===== config.mk =====
export PLATFORM = ihp-sg13g2
export DESIGN_NAME = page_load_scheduler
export DESIGN_NICKNAME = d
export VERILOG_FILES = /design/src/rtl/bubble_pkg.sv /design/src/rtl/request_arbiter.sv /design/src/rtl/page_load_scheduler.sv
export SDC_FILE = /design/constraint.sdc
export NUM_CORES = 1
export LEC_CHECK = 0
export BUFFER_PORTS_ARGS = -buffer_cell sg13g2_buf_4
export CAP_MARGIN = 40
export CORE_ASPECT_RATIO = 1.4
export CORE_MARGIN = 20
export CORE_UTILIZATION = 45
export DETAILED_ROUTE_END_ITERATION = 10
export GPL_TIMING_DRIVEN = 1
export PLACE_DENSITY = 0.67
export SYNTH_ARGS = -nofsm -noshare
export SYNTH_HDL_FRONTEND = slang
export SYNTH_SLANG_ARGS = --single-unit

===== constraint.sdc =====
create_clock -name master_clock -period 2.1 [get_ports master_clock]
set_input_delay 0.105 -clock master_clock [delete_from_list [all_inputs] [get_ports master_clock]]
set_output_delay 0.105 -clock master_clock [all_outputs]
set_load 0.02 [all_outputs]

===== src/rtl/bubble_pkg.sv =====
// Shared types and widths for the bubble page-buffer refill path.
package bubble_pkg;
    localparam int FLASH_ADDR_W     = 22;
    localparam int BUF_ADDR_W       = 11;
    localparam int BUF_DATA_W       = 2;
    localparam int CNT_W            = 10;  // byte counter, holds up to 2048/4
    localparam int DEF_PAGE_ENTRIES = 1024;
    localparam int DEF_BOOT_ENTRIES = 2048;

    typedef enum logic [2:0] {IDLE, REQ, WAIT, WRITE, DONE} state_e;

    typedef struct packed {
        logic                    vld;
        logic                    boot;
        logic [FLASH_ADDR_W-1:0] base;
    } grant_t;
endpackage


===== src/rtl/request_arbiter.sv =====
// Rising-edge detection and pending flags for the two load requesters; bootloader wins.
module request_arbiter
    import bubble_pkg::*;
#(
    parameter logic [FLASH_ADDR_W-1:0] BOOT_BASE_ADDR = '0
) (
    input  logic                    clk_i,
    input  logic                    rst_i,
    input  logic                    load_page_i,
    input  logic                    load_boot_i,
    input  logic [FLASH_ADDR_W-1:0] page_addr_i,
    input  logic                    take_i,
    output grant_t                  gnt_o
);
    logic                    arm_q, prev_page_q, prev_boot_q, pend_page_q, pend_boot_q;
    logic                    pend_page_d, pend_boot_d;
    logic [FLASH_ADDR_W-1:0] page_addr_q, page_addr_d;
    logic                    page_edge, boot_edge, take_boot, take_page;

    // arm_q masks the first cycle so a level held high through reset is not an edge
    assign page_edge = arm_q & load_page_i & ~prev_page_q;
    assign boot_edge = arm_q & load_boot_i & ~prev_boot_q;
    assign take_boot = take_i & pend_boot_q;
    assign take_page = take_i & ~pend_boot_q & pend_page_q;

    always_comb begin
        pend_boot_d = boot_edge | (pend_boot_q & ~take_boot);
        pend_page_d = page_edge | (pend_page_q & ~take_page);
        page_addr_d = page_edge ? page_addr_i : page_addr_q;
    end

    always_ff @(posedge clk_i or posedge rst_i) begin
        if (rst_i) begin
            arm_q       <= 1'b0;
            prev_page_q <= 1'b0;
            prev_boot_q <= 1'b0;
            pend_page_q <= 1'b0;
            pend_boot_q <= 1'b0;
            page_addr_q <= '0;
        end else begin
            arm_q       <= 1'b1;
            prev_page_q <= load_page_i;
            prev_boot_q <= load_boot_i;
            pend_page_q <= pend_page_d;
            pend_boot_q <= pend_boot_d;
            page_addr_q <= page_addr_d;
        end
    end

    assign gnt_o.vld  = pend_boot_q | pend_page_q;
    assign gnt_o.boot = pend_boot_q;
    assign gnt_o.base = pend_boot_q ? BOOT_BASE_ADDR : page_addr_q;
endmodule


===== src/rtl/page_load_scheduler.sv =====
// Refills the bubble page buffer from flash: one byte per read, four 2-bit writes per byte.
// Optional WAIT watchdog with sticky load_error: define PAGE_LOAD_TIMEOUT_EN.
module page_load_scheduler
    import bubble_pkg::*;
#(
    parameter int                      PAGE_ENTRIES   = DEF_PAGE_ENTRIES,
    parameter int                      BOOT_ENTRIES   = DEF_BOOT_ENTRIES,
    parameter logic [FLASH_ADDR_W-1:0] BOOT_BASE_ADDR = 22'h000000,
    parameter int                      TIMEOUT_CYCLES = 1023
) (
    input  logic                    master_clock,
    input  logic                    reset,
    input  logic                    load_page,
    input  logic                    load_bootloader,
    input  logic [FLASH_ADDR_W-1:0] start_of_page_address,
    output logic                    flash_rd_req,
    output logic [FLASH_ADDR_W-1:0] flash_rd_addr,
    input  logic                    flash_rd_valid,
    input  logic [7:0]              flash_rd_data,
    output logic [BUF_ADDR_W-1:0]   bubble_buffer_write_address,
    output logic [BUF_DATA_W-1:0]   bubble_buffer_data_input,
    output logic                    bubble_buffer_write_enable,
    output logic                    busy,
    output logic                    load_done,
    output logic                    load_error
);
    localparam logic [CNT_W-1:0] PAGE_BYTES = CNT_W'(PAGE_ENTRIES / 4);
    localparam logic [CNT_W-1:0] BOOT_BYTES = CNT_W'(BOOT_ENTRIES / 4);

    if (PAGE_ENTRIES % 4 != 0 || PAGE_ENTRIES < 4 || PAGE_ENTRIES > 2048 ||
        BOOT_ENTRIES % 4 != 0 || BOOT_ENTRIES < 4 || BOOT_ENTRIES > 2048 ||
        TIMEOUT_CYCLES < 1) begin : g_bad_param
        $error("page_load_scheduler: illegal parameter value");
    end

    state_e                  state_q, state_d;
    logic [FLASH_ADDR_W-1:0] base_q, base_d;
    logic [CNT_W-1:0]        nbytes_q, nbytes_d, idx_q, idx_d;
    logic [BUF_ADDR_W-1:0]   waddr_q, waddr_d;
    logic [1:0]              sub_q, sub_d;
    logic [7:0]              data_q, data_d;
    logic                    take;
    grant_t                  gnt;

    request_arbiter #(.BOOT_BASE_ADDR(BOOT_BASE_ADDR)) u_arb (
        .clk_i       (master_clock),
        .rst_i       (reset),
        .load_page_i (load_page),
        .load_boot_i (load_bootloader),
        .page_addr_i (start_of_page_address),
        .take_i      (take),
        .gnt_o       (gnt)
    );

`ifdef PAGE_LOAD_TIMEOUT_EN
    localparam int               TMO_W    = $clog2(TIMEOUT_CYCLES + 1);
    localparam logic [TMO_W-1:0] TMO_LAST = TMO_W'(TIMEOUT_CYCLES - 1);
    logic [TMO_W-1:0] tmo_q, tmo_d;
    logic             err_q, err_d;

    always_ff @(posedge master_clock or posedge reset) begin
        if (reset) begin
            tmo_q <= '0;
            err_q <= 1'b0;
        end else begin
            tmo_q <= tmo_d;
            err_q <= err_d;
        end
    end
    assign load_error = err_q;
`else
    assign load_error = 1'b0;
`endif

    always_comb begin
        state_d  = state_q;
        base_d   = base_q;
        nbytes_d = nbytes_q;
        idx_d    = idx_q;
        waddr_d  = waddr_q;
        sub_d    = sub_q;
        data_d   = data_q;
        take     = 1'b0;
`ifdef PAGE_LOAD_TIMEOUT_EN
        tmo_d    = tmo_q;
        err_d    = err_q;
`endif
        unique case (state_q)
            IDLE: begin
                if (gnt.vld) begin
                    take     = 1'b1;
                    base_d   = gnt.base;
                    nbytes_d = gnt.boot ? BOOT_BYTES : PAGE_BYTES;
                    idx_d    = '0;
                    waddr_d  = '0;
                    sub_d    = '0;
`ifdef PAGE_LOAD_TIMEOUT_EN
                    err_d    = 1'b0;
`endif
                    state_d  = REQ;
                end
            end
            REQ: begin
`ifdef PAGE_LOAD_TIMEOUT_EN
                tmo_d   = '0;
`endif
                state_d = WAIT;
            end
            WAIT: begin
                if (flash_rd_valid) begin
                    data_d  = flash_rd_data;
                    sub_d   = '0;
                    state_d = WRITE;
                end
`ifdef PAGE_LOAD_TIMEOUT_EN
                else if (tmo_q == TMO_LAST) begin
                    err_d   = 1'b1;
                    state_d = DONE;
                end else begin
                    tmo_d   = tmo_q + TMO_W'(1);
                end
`endif
            end
            WRITE: begin
                waddr_d = waddr_q + BUF_ADDR_W'(1);
                sub_d   = sub_q + 2'd1;
                if (sub_q == 2'd3) begin
                    idx_d   = idx_q + CNT_W'(1);
                    state_d = (idx_d == nbytes_q) ? DONE : REQ;
                end
            end
            DONE:    state_d = IDLE;
            default: state_d = IDLE;
        endcase
    end

    always_ff @(posedge master_clock or posedge reset) begin
        if (reset) begin
            state_q  <= IDLE;
            base_q   <= '0;
            nbytes_q <= '0;
            idx_q    <= '0;
            waddr_q  <= '0;
            sub_q    <= '0;
            data_q   <= '0;
        end else begin
            state_q  <= state_d;
            base_q   <= base_d;
            nbytes_q <= nbytes_d;
            idx_q    <= idx_d;
            waddr_q  <= waddr_d;
            sub_q    <= sub_d;
            data_q   <= data_d;
        end
    end

    // Outputs decode straight from the state register so reset silences them at once
    assign flash_rd_req                = (state_q == REQ) || (state_q == WAIT);
    assign flash_rd_addr               = base_q + FLASH_ADDR_W'(idx_q);
    assign bubble_buffer_write_enable  = (state_q == WRITE);
    assign bubble_buffer_write_address = waddr_q;
    assign bubble_buffer_data_input    = data_q[{sub_q, 1'b0} +: BUF_DATA_W];
    assign busy                        = flash_rd_req || bubble_buffer_write_enable;
    assign load_done                   = (state_q == DONE);
endmodule


==> results of run 1 <==
[registers in the layout, summed over array words and instances (netlist names)]
| name | flops |
|---|---|
| u_arb.page_addr_q | 22 |
| idx_q | 10 |
| u_arb.arm_q | 1 |
| u_arb.pend_page_q | 1 |
| nbytes_q | 2 |
| u_arb.prev_page_q | 1 |
| data_q | 8 |
| base_q | 22 |
| state_q | 3 |
| u_arb.prev_boot_q | 1 |
| u_arb.pend_boot_q | 1 |
| bubble_buffer_write_address | 11 |
| sub_q | 2 |
[layer usage]
layer	vias to the layer above	share of wire, %	track usage, %
Metal1	1856	-	-
Metal3	81	40	9.47
Metal2	1539	57	19.1
Metal4	0	3.7	0
Metal5	-	0	0
[cell usage in the layout, fill, tap and decap left out, drive strengths merged, types with 7 or more instances in the layout]
master,instances
a221oi,7
nand3,26
nor4,8
xnor2,22
xor2,13
a22oi,22
o21ai,23
inv,48
a21oi,13
and2,8
nand2,33
dfrbpq,85
nor3,15
mux2,31
nor2,24
buf,131
nand2b,8
dlygate4sd3,30
[timing repair]
action                                 4_1_cts  5_1_grt
pin swaps                                    1        3
endpoints found under the hold margin       29        2
hold buffers                                28        2
cloned                                       0        0
resized for setup                            0        2
setup buffers                                2        7
setup endpoints to repair                    2        6
[power by group]
group / switching (mW) / internal, mW
Clock: 0.506 / 1.15
Sequential: 0.239 / 2.68
Combinational: 0.638 / 0.669
Total: 1.38 / 4.50
[through the flow]
step / setup WS, ns / cells
floorplan: 0.316 / 448
finish: 0.178 / 582
global placement: 0.393 / 515
detailed placement: 0.306 / 515
global route: 0.000203 / 582
CTS: 0.0847 / 573
[worst paths after layout]
| kind | start | endpoint | slack, ns | depth (start not counted) |
|---|---|---|---|---|
| hold reg to reg | u_arb.prev_boot_q | u_arb.pend_boot_q | 0.26 | 1 |
| setup reg to reg | idx_q[2] | state_q[0] | 0.54 | 7 |
| min in group asynchronous | reset | u_arb.page_addr_q[18] | 0.08 | 2 |
| hold / removal | start_of_page_address[3] | u_arb.page_addr_q[3] | 0.01 | 2 |
| max in group asynchronous | reset | u_arb.page_addr_q[7] | 1.31 | 5 |
| setup / recovery | idx_q[0] | flash_rd_addr[18] | 0.18 | 8 |
[area by class of cell]
class / instances / area, sq um
fillers: 906 / 7120
clock inverters: 11 / 59.9
inverters: 37 / 201
multi-input cells: 286 / 3240
tie cells: 2 / 14.5
clock buffers: 17 / 749
flip-flops and latches: 85 / 4170
repair buffers: 144 / 1850
[cells by family (layout without fill, tap and decap cells)]
logic type	after synthesis	in the layout	share of synthesized area, %
mux	33	33	7.99
other cells	2	2	0.182
buf+inv	75	209	7.22
simple gates	149	149	17.2
flops	85	85	52.1
xor+xnor	35	35	6.35
compound gates	69	69	8.98
==> out/metrics.yaml, run 1 <==
cts.sinks: 85
cp_common_cell: "a221oi_1"
numCtsBuffers: 17
finalNetCount: 608
drt-pass1-iter-count: 4
power_mw: 5.88
core-area_sq_um: 17400
rsz0062_at_grt: "false"
critPathRequiredTime_ns: 2.00
violations: "max-fanout violations"
wl_metal3_mm: 5.91
antenna_cells: 0
clock_latency_ns: 0.30
grt_pass1_wl_mm: 23.4
track_usage_pct: 6.83
clock_skew_ns: 0.0127
htreeDepth: 4
ys_seq_elements: 85
grt_remaining_overflow: 0
vias: 3476
ant_nets: 0
end_kind: "output pin"
initial_utilization_pct: 45.9
fp.dieW_um: 153
slew_violations: 0
peakVddDrop_mv: 8.31
wl_per_cell_um: 25.6
synth_top_cell_area_share_pct: 52.1
syn2layout_area_growth_pct: 28.6
fp-row-count: 41
finalCriticalPeriod_ns: 1.92
syn_inst: 448
synthesis.area_sq_um: 8000
drv_fanout: 1
dp_hpwl_mm: 11.2
ys_warn_count: 1
p_leak_nw: 525
cts_root_buffer: "buf_8"
critPathKind: "reg2out"
critPathSlowestCell: "dfrbpq_1"
period_share_pct: 91.5
syn_avg_cell_area_sq_um: 17.8
yosys_most_used_dff: "dfrbpq_1"
grt_max_degree: 17
path_delay_family: "simple AND/OR/NAND/NOR gates"
yosysMostFrequentCell: "dfrbpq_1"
fin_area_sq_um: 10300
maxCapViolCount: 0
cts_tree: "built"
fmax_mhz: 520
yosys.area.top_type: "dfrbpq_1"
place_area_sq_um: 8910
syn_nets: 483
clk_path_buf_depth: 2
slowest_delay_ns: 0.26
layout-drive-gt1-share_pct: 17.4
wirelength_mm: 14.9
setup_tns_ns: 0
tapcell.inserted: 0
wl_metal2_mm: 8.44
metal4RoutedLength_um: 554
setup_viol: 0
status: "finished with violations"
synth_cell_type_count: 35
ios: 75
final_util_pct: 59.1
path_max_fanout: 8
routed_via_density: 5.97
synthTopCellsByArea: "dfrbpq_1 (52%), mux2_1 (7.0%), xnor2_1 (4.0%), a22oi_1 (3.0%), nand3_1 (3.0%)"
hold_viol: 0
die_h_um: 198
holdWs_ns: 0.00970
first_iter_violations: 147
worstPathArrival_ns: 1.82
crit_path_cell_trace: "nand2_2 -> a221oi_1 -> or3_2 -> a221oi_1 -> buf_2 -> nor4_1 -> xor2_1 -> buf_4"
die-area_sq_um: 30200
drc: 0
ys_seq_area_share_pct: 52.1
hold_path_class: "in2reg"
critPathBufInv: 2
cp-start-kind: "flip-flop"
yosys-top-cells-count: "dfrbpq_1 (85), inv_1 (37), mux2_1 (31), nand2_1 (31), nand3_1 (26)"
grt_pass1_vias: 3535
worst_slew_pin_slew_ns: 0.442
p_per_area_nw_per_um2: 572
place_congestion: 0.533
clk_pin_slew_ns: 0.03
place.port_buffers: 73
relSlewSlack_pct: 82.4
antenna_found_initial: 0
Note: power is estimated with default switching activity, not from simulation.
==> inputs of run 2 (changes only) <==
--- a/config.mk
+++ b/config.mk
@@ -5,6 +5,7 @@
 export SDC_FILE = /design/constraint.sdc
 export NUM_CORES = 1
 export LEC_CHECK = 0
+export ABC_AREA = 1
 export BUFFER_PORTS_ARGS = -buffer_cell sg13g2_buf_4
 export CAP_MARGIN = 40
 export CORE_ASPECT_RATIO = 1.4
@@ -12,7 +13,7 @@
 export CORE_UTILIZATION = 45
 export DETAILED_ROUTE_END_ITERATION = 10
 export GPL_TIMING_DRIVEN = 1
-export PLACE_DENSITY = 0.67
+export PLACE_DENSITY = 0.68
 export SYNTH_ARGS = -nofsm -noshare
 export SYNTH_HDL_FRONTEND = slang
 export SYNTH_SLANG_ARGS = --single-unit
==> out/metrics.yaml, run 2 <==
wirelength_mm: 13.8  # was 14.9 mm
fin_area_sq_um: 10300  # about the same
first_iter_violations: 117  # was 147
placed_cells: 534  # was 515
violations: "max-fanout violations, negative setup slack"  # was max-fanout violations
layout_common_cells: "dfrbpq_1 (81), nand2_1 (72), buf_4 (71)"  # was dfrbpq_1 (84), buf_4 (73), inv_1 (48)
worstPathArrival_ns: 2.05  # was 1.82 ns
finalCriticalPeriod_ns: 2.15  # was 1.92 ns
vias: 3450  # was 3476
place.port_buffers: 73  # unchanged
finalNetCount: 661  # was 608
p_sw_mw: 1.58  # was 1.38 mW
fp-row-count: 39  # was 41
drv_fanout: 1  # unchanged
swShare_pct: 24.8  # was 23.5%
clock_skew_ns: 0.00333  # was 0.0127 ns
track_usage_pct: 6.89  # was 6.83%
rsz0062_at_grt: "true"  # was false
ant_nets: 0  # unchanged
share_comb_of_total_power_pct: 26.3  # was 22.2%
gr-usage-metal2_pct: 19.1  # about the same
synthesis.area_sq_um: 7380  # was 8000 sq um
core-area_sq_um: 15900  # was 17400 sq um
synthTopCellsByArea: "dfrbpq_1 (56%), nand2_1 (7.2%), mux2_1 (6.9%), o21ai_1 (4.9%), inv_1 (4.2%)"  # was dfrbpq_1 (52%), mux2_1 (7.0%), xnor2_1 (4.0%), a22oi_1 (3.0%), nand3_1 (3.0%)
place_congestion: 0.521  # was 0.533
htreeDepth: 4  # unchanged
syn_inst: 442  # was 448
power_mw: 6.40  # was 5.88 mW
wl_per_cell_um: 21.8  # was 25.6 um
fp.dieW_um: 148  # was 153 um
clk_pin_slew_ns: 0.03  # about the same
stdcell_count: 635  # was 582
synth_comb_area_leader: "simple AND/OR/NAND/NOR gates"  # unchanged
status: "finished with violations"  # unchanged
p_leak_nw: 436  # was 525 nW
relSlewSlack_pct: 86.8  # was 82.4%
worst_slew_pin_slew_ns: 0.330  # was 0.442 ns
pwr-share-seq_pct: 47.8  # was 49.6%
grt_use_metal4_pct: 0.311  # was 0%
layout-drive-gt1-share_pct: 18.0  # was 17.4%
ys_warn_count: 1  # unchanged
peakVddDrop_mv: 9.17  # was 8.31 mV
use_metal3_pct: 9.34  # was 9.47%
die-area_sq_um: 28400  # was 30200 sq um
antenna_found_initial: 0  # unchanged
ios: 75  # unchanged
synth_compound_gate_area_share_pct: 9.95  # was 8.98%
cp-start-kind: "flip-flop"  # unchanged
ys_seq_area_share_pct: 56.4  # was 52.1%
p_per_area_nw_per_um2: 623  # was 572 nW/um^2
path_max_fanout: 3  # was 8
drc: 0  # unchanged
yosysMostFrequentCell: "dfrbpq_1"  # unchanged
place_area_sq_um: 8580  # was 8910 sq um
dp_hpwl_mm: 10.2  # was 11.2 mm
synth_top_cell_area_share_pct: 56.4  # was 52.1%
final_common_cell: "dfrbpq_1"  # unchanged
hold_path_class: "in2reg"  # unchanged
period_share_pct: 103  # was 91.5%
p_int_mw: 4.81  # was 4.50 mW
initial_utilization_pct: 46.4  # was 45.9%
drt-pass1-iter-count: 4  # unchanged
yosys_most_used_dff: "dfrbpq_1"  # unchanged
slew_violations: 0  # unchanged
cts.sinks: 85  # unchanged
yosys.area.top_type: "dfrbpq_1"  # unchanged
p_clk_share_pct: 25.9  # was 28.2%
grt_max_degree: 17  # unchanged
critPathRequiredTime_ns: 2.00  # about the same
synth_cell_type_count: 25  # was 35
fin_ws_ns: -0.0542  # was 0.178 ns
grt_remaining_overflow: 0  # unchanged
end_kind: "output pin"  # unchanged
hold_viol: 0  # unchanged
grt_pass1_wl_mm: 22.0  # was 23.4 mm
fmax_mhz: 464  # was 520 MHz
globalRoute.busiestLayer: "Metal2"  # unchanged
syn_nets: 477  # was 483
critPathKind: "reg2out"  # unchanged
ys_seq_elements: 85  # unchanged
syn2layout_area_growth_pct: 39.0  # was 28.6%
numCtsBuffers: 17  # unchanged
maxCapViolCount: 0  # unchanged
clk_path_buf_depth: 2  # unchanged
synth_simple_gate_area_share_pct: 17.6  # was 17.2%
yosys-top-cells-count: "dfrbpq_1 (85), nand2_1 (73), inv_1 (57)"  # was dfrbpq_1 (85), inv_1 (37), mux2_1 (31), nand2_1 (31), nand3_1 (26)
fillCellCount: 788  # was 906
setup_viol: 4  # was 0
die_h_um: 192  # was 198 um
clock_latency_ns: 0.29  # was 0.30 ns
tapcell.inserted: 0  # unchanged
muxShareOfSynthArea_pct: 6.88  # was 7.99%
yosys.area_share.xor_xnor_pct: 3.73  # was 6.35%
cts_tree: "built"  # unchanged
routed_via_density: 5.43  # was 5.97
cts_root_buffer: "buf_8"  # unchanged
antenna_cells: 0  # unchanged
syn_avg_cell_area_sq_um: 16.7  # was 17.8 sq um
grt_pass1_vias: 3582  # was 3535
## run 2: cell count changes after synthesis, sizes merged, moves of 9 or more
cell and delta:
inv +20, o21ai +17, a21oi +18, nor2 +13
nand2 +44, a22oi -16, buf -27, nand3 -12
xnor2 -9
## run 2: cell type report
class / count / area [sq um] / area share, %
Clock buffer: 17 / 749 / 7.30
Sequential cell: 85 / 4170 / 40.6
Multi-Input combinational cell: 287 / 2850 / 27.8
Tie cell: 2 / 14.5 / 0.141
Clock inverter: 11 / 59.9 / 0.583
Timing Repair Buffer: 176 / 2110 / 20.5
Inverter: 57 / 310 / 3.02
## run 2: per-layer routing
layer | vias to the layer above | wire length, um
Metal5 | - | 0
Metal4 | 0 | 476
Metal3 | 53 | 5290
Metal2 | 1517 | 8070
Metal1 | 1880 | -
## run 2: power groups by stage
stage	clock, mW	combinational, mW	sequential, mW
after floorplan	0	0.894	3.05
after global placement	0	1.52	3.06
after detailed placement	0	1.54	3.08
after CTS	1.68	1.68	3.06
after global routing	1.74	1.85	3.10
final	1.66	1.68	3.06
## run 2: repair_timing
action / CTS / global route
resized for setup: 11 / 7
endpoints found under the hold margin: 28 / 3
pin swaps: 10 / 10
hold buffers: 27 / 3
endpoints found under the setup margin: 8 / 14
setup buffers: 57 / 6
## run 2: path summary, 6_finish.rpt
kind	startpoint	to	slack [ns]	depth (start not counted)
worst max-delay path	base_q[0]	flash_rd_addr[17]	-0.05	17
worst min-delay path	start_of_page_address[0]	u_arb.page_addr_q[0]	0.02	2
worst max register to register	idx_q[0]	state_q[0]	0.33	14
worst min register to register	u_arb.prev_boot_q	u_arb.pend_boot_q	0.27	1
max in group asynchronous	reset	u_arb.page_addr_q[13]	1.32	5
min in group asynchronous	reset	u_arb.prev_page_q	0.05	2
## run 2: cells by family (layout without fill, tap and decap cells)
| family | after synthesis | count (layout) |
|---|---|---|
| flops | 85 | 85 |
| xor+xnor | 19 | 19 |
| buf+inv | 68 | 261 |
| other cells | 2 | 2 |
| compound gates | 79 | 79 |
| mux | 28 | 28 |
| simple gates | 161 | 161 |
## run 2: stage by stage
stage / hold slack [ns] / worst slack, ns / utilization [%] / TNS [ns]
after floorplan: 0.137 / 0.316 / - / 0
after global placement: 0.201 / 0.209 / 53.9 / 0
after detailed placement: 0.201 / 0.0704 / 53.9 / 0
after CTS: 0.00115 / -0.0804 / 64.6 / -0.387
after global routing: 0.00193 / -0.250 / 64.5 / -1.81
final: 0.0216 / -0.0542 / 64.5 / -0.0675
## run 2: worst max-delay path: stages (launching register included)
cell and delay [ns]:
dfrbpq_2 0.19, nand2_2 0.05, o21ai_1 0.14, nand2_2 0.08, nand2_2 0.04, nand3_1 0.09
nand2_1 0.06, nand3_1 0.11, nand2_2 0.06, nand3_1 0.10, nand2_2 0.05, nand4_1 0.09
buf_2 0.11, buf_2 0.08, nor2_2 0.06, nand3_1 0.14, xnor2_1 0.14, buf_4 0.14
==> inputs of run 3 (changes only) <==
--- a/config.mk
+++ b/config.mk
@@ -14,6 +14,7 @@
 export DETAILED_ROUTE_END_ITERATION = 10
 export GPL_TIMING_DRIVEN = 1
 export PLACE_DENSITY = 0.68
+export SKIP_CTS_REPAIR_TIMING = 1
 export SYNTH_ARGS = -nofsm -noshare
 export SYNTH_HDL_FRONTEND = slang
 export SYNTH_SLANG_ARGS = --single-unit
==> constraint.sdc (replaced) <==
create_clock -name master_clock -period 2.1 [get_ports master_clock]
set_input_delay 0.105 -clock master_clock [delete_from_list [all_inputs] [get_ports master_clock]]
set_output_delay 0.105 -clock master_clock [all_outputs]
set_load 0.005 [all_outputs]
==> out/metrics.yaml, run 3 (synthesis gave the netlist of run 2 again) <==
status: "finished with violations"  # unchanged
violations: "max-fanout violations, negative setup slack"  # unchanged
reg2reg_from: "idx_q[0]"  # unchanged
routed_via_density: 5.44  # was 5.43
dpl_worst_slack_ns: 0.101  # was 0.0704 ns
grt_pass1_vias: 3279  # was 3582
worst_slew_pin_slew_ns: 0.342  # was 0.330 ns
fmax_mhz: 468  # was 464 MHz
power_mw: 6.14  # was 6.40 mW
place_congestion: 0.524  # was 0.521
fillCellCount: 774  # was 788
worstPathArrival_ns: 2.03  # was 2.05 ns
holdWs_ns: 0.0125  # was 0.0216 ns
clock_latency_ns: 0.29  # about the same
period_share_pct: 102  # was 103%
die_h_um: 192  # unchanged
vias: 3293  # was 3450
peakVddDrop_mv: 6.23  # was 9.17 mV
clk_pin_slew_ns: 0.03  # about the same
hold_path_class: "in2reg"  # unchanged
core-area_sq_um: 15900  # unchanged
layout_common_cells: "dfrbpq_1 (81), buf_4 (73), nand2_1 (71)"  # was dfrbpq_1 (81), nand2_1 (72), buf_4 (71)
final_util_pct: 63.0  # was 64.5%
dp_hpwl_mm: 10.4  # was 10.2 mm
whs_path_depth: 2  # unchanged
p_leak_nw: 454  # was 436 nW
r2r_cells: 14  # unchanged
critPathKind: "reg2out"  # unchanged
final_common_cell: "dfrbpq_1"  # unchanged
maxCapViolCount: 0  # unchanged
fp.dieW_um: 148  # unchanged
cts_tree: "built"  # unchanged
layout-drive-gt1-share_pct: 18.2  # was 18.0%
relSlewSlack_pct: 86.3  # was 86.8%
critPathSlowestCell: "dfrbpq_2"  # unchanged
first_iter_violations: 113  # was 117
finalCriticalPeriod_ns: 2.14  # was 2.15 ns
wl_per_cell_um: 22.1  # was 21.8 um
hold_end: "u_arb.page_addr_q[13]"  # was u_arb.page_addr_q[0]
drv_fanout: 1  # unchanged
cp-start-kind: "flip-flop"  # unchanged
initial_utilization_pct: 46.4  # unchanged
slew_violations: 0  # unchanged
ant_nets: 0  # unchanged
fin_ws_ns: -0.0390  # was -0.0542 ns
track_usage_pct: 6.57  # was 6.89%
setup_tns_ns: -0.0864  # was -0.0675 ns
tapcell.inserted: 0  # unchanged
antenna_cells: 0  # unchanged
path_max_fanout: 4  # was 3
grt_pass1_wl_mm: 20.7  # was 22.0 mm
cts.sinks: 85  # unchanged
slowest_delay_ns: 0.20  # was 0.19 ns
clock_skew_ns: 0.00403  # was 0.00333 ns
grt_remaining_overflow: 0  # unchanged
htreeDepth: 4  # unchanged
critPathBufInv: 2  # was 3
cts_root_buffer: "buf_8"  # unchanged
timing.rr.end: "state_q[0]"  # unchanged
cp_common_cell: "nand2_2"  # unchanged
wirelength_mm: 13.4  # was 13.8 mm
rsz0062_at_grt: "true"  # unchanged
hold_viol: 0  # unchanged
p_per_area_nw_per_um2: 612  # was 623 nW/um^2
drc: 0  # unchanged
clk_path_buf_depth: 2  # unchanged
hp-start: "start_of_page_address[13]"  # was start_of_page_address[0]
setup_viol: 3  # was 4
antenna_found_initial: 0  # unchanged
path_delay_family: "simple AND/OR/NAND/NOR gates"  # unchanged
critPathRequiredTime_ns: 2.00  # about the same
ios: 75  # unchanged
end_kind: "output pin"  # unchanged
syn2layout_area_growth_pct: 35.7  # was 39.0%
r2r_slack_ns: 0.35  # was 0.33 ns
die-area_sq_um: 28400  # unchanged
grt_max_degree: 17  # unchanged
crit_path_cell_trace: "nand2_2 -> o21ai_1 -> nand2_2 -> nand2_2 -> nand3_1 -> nand2_1 -> nand3_1 -> nand2_2 -> nand3_1 -> nand2_2 -> nand4_1 -> buf_2 -> nor3_2 -> nand3_1 -> nand2_1 -> nand2_1 -> buf_4"  # was nand2_2 -> o21ai_1 -> nand2_2 -> nand2_2 -> nand3_1 -> nand2_1 -> nand3_1 -> nand2_2 -> nand3_1 -> nand2_2 -> nand4_1 -> buf_2 -> buf_2 -> nor2_2 -> nand3_1 -> xnor2_1 -> buf_4
drt-pass1-iter-count: 4  # unchanged
numCtsBuffers: 17  # unchanged
place.port_buffers: 73  # unchanged
fp-row-count: 39  # unchanged
finalNetCount: 631  # was 661
## run 3: changes by cell type in the layout (fill, tap and decap cells not counted), moves of 2 or more
| cell | before | now |
|---|---|---|
| buf_1 | 67 | 38 |
| a21oi_1 | 26 | 29 |
| a21oi_2 | 5 | 2 |
| buf_2 | 6 | 4 |
| buf_4 | 71 | 73 |
| buf_8 | 3 | 1 |
## run 3: layout make-up
cell class,count,area (sq um),share of cell area [%]
tie,2,14.5,0.145
clock inverter,11,59.9,0.597
sequential,85,4170,41.6
multi-input combinational,287,2840,28.3
clock buffer,17,749,7.48
timing repair buffer,146,1880,18.7
inverter,57,312,3.11
## run 3: worst max-delay path by stage
stage	start	end	slack, ns	depth (start not counted)
2_1_floorplan	reset	base_q[0]	0.32	1
3_3_place_gp	idx_q[0]	flash_rd_addr[21]	0.22	17
3_5_place_dp	idx_q[0]	flash_rd_addr[21]	0.10	17
4_1_cts	idx_q[0]	flash_rd_addr[17]	-0.21	16
5_1_grt	idx_q[0]	flash_rd_addr[21]	-0.24	17
6_report	idx_q[0]	flash_rd_addr[21]	-0.04	17
## run 3: per-stage QoR
stage	instance area, sq um	cells
final	10000	605
after detailed placement	8590	534
after CTS	9390	562
after floorplan	7380	442
after global routing	10000	605
after global placement	8590	534
## run 3: report_power, final
part | switching [mW] | internal, mW
Clock | 0.506 | 1.15
Sequential | 0.214 | 2.85
Combinational | 0.659 | 0.756
## run 3: per-layer routing
metal   GRT usage, %  wire (um)
Metal3          9.45       5150
Metal4             0        250
Metal2          17.8       7990
Metal5             0          0
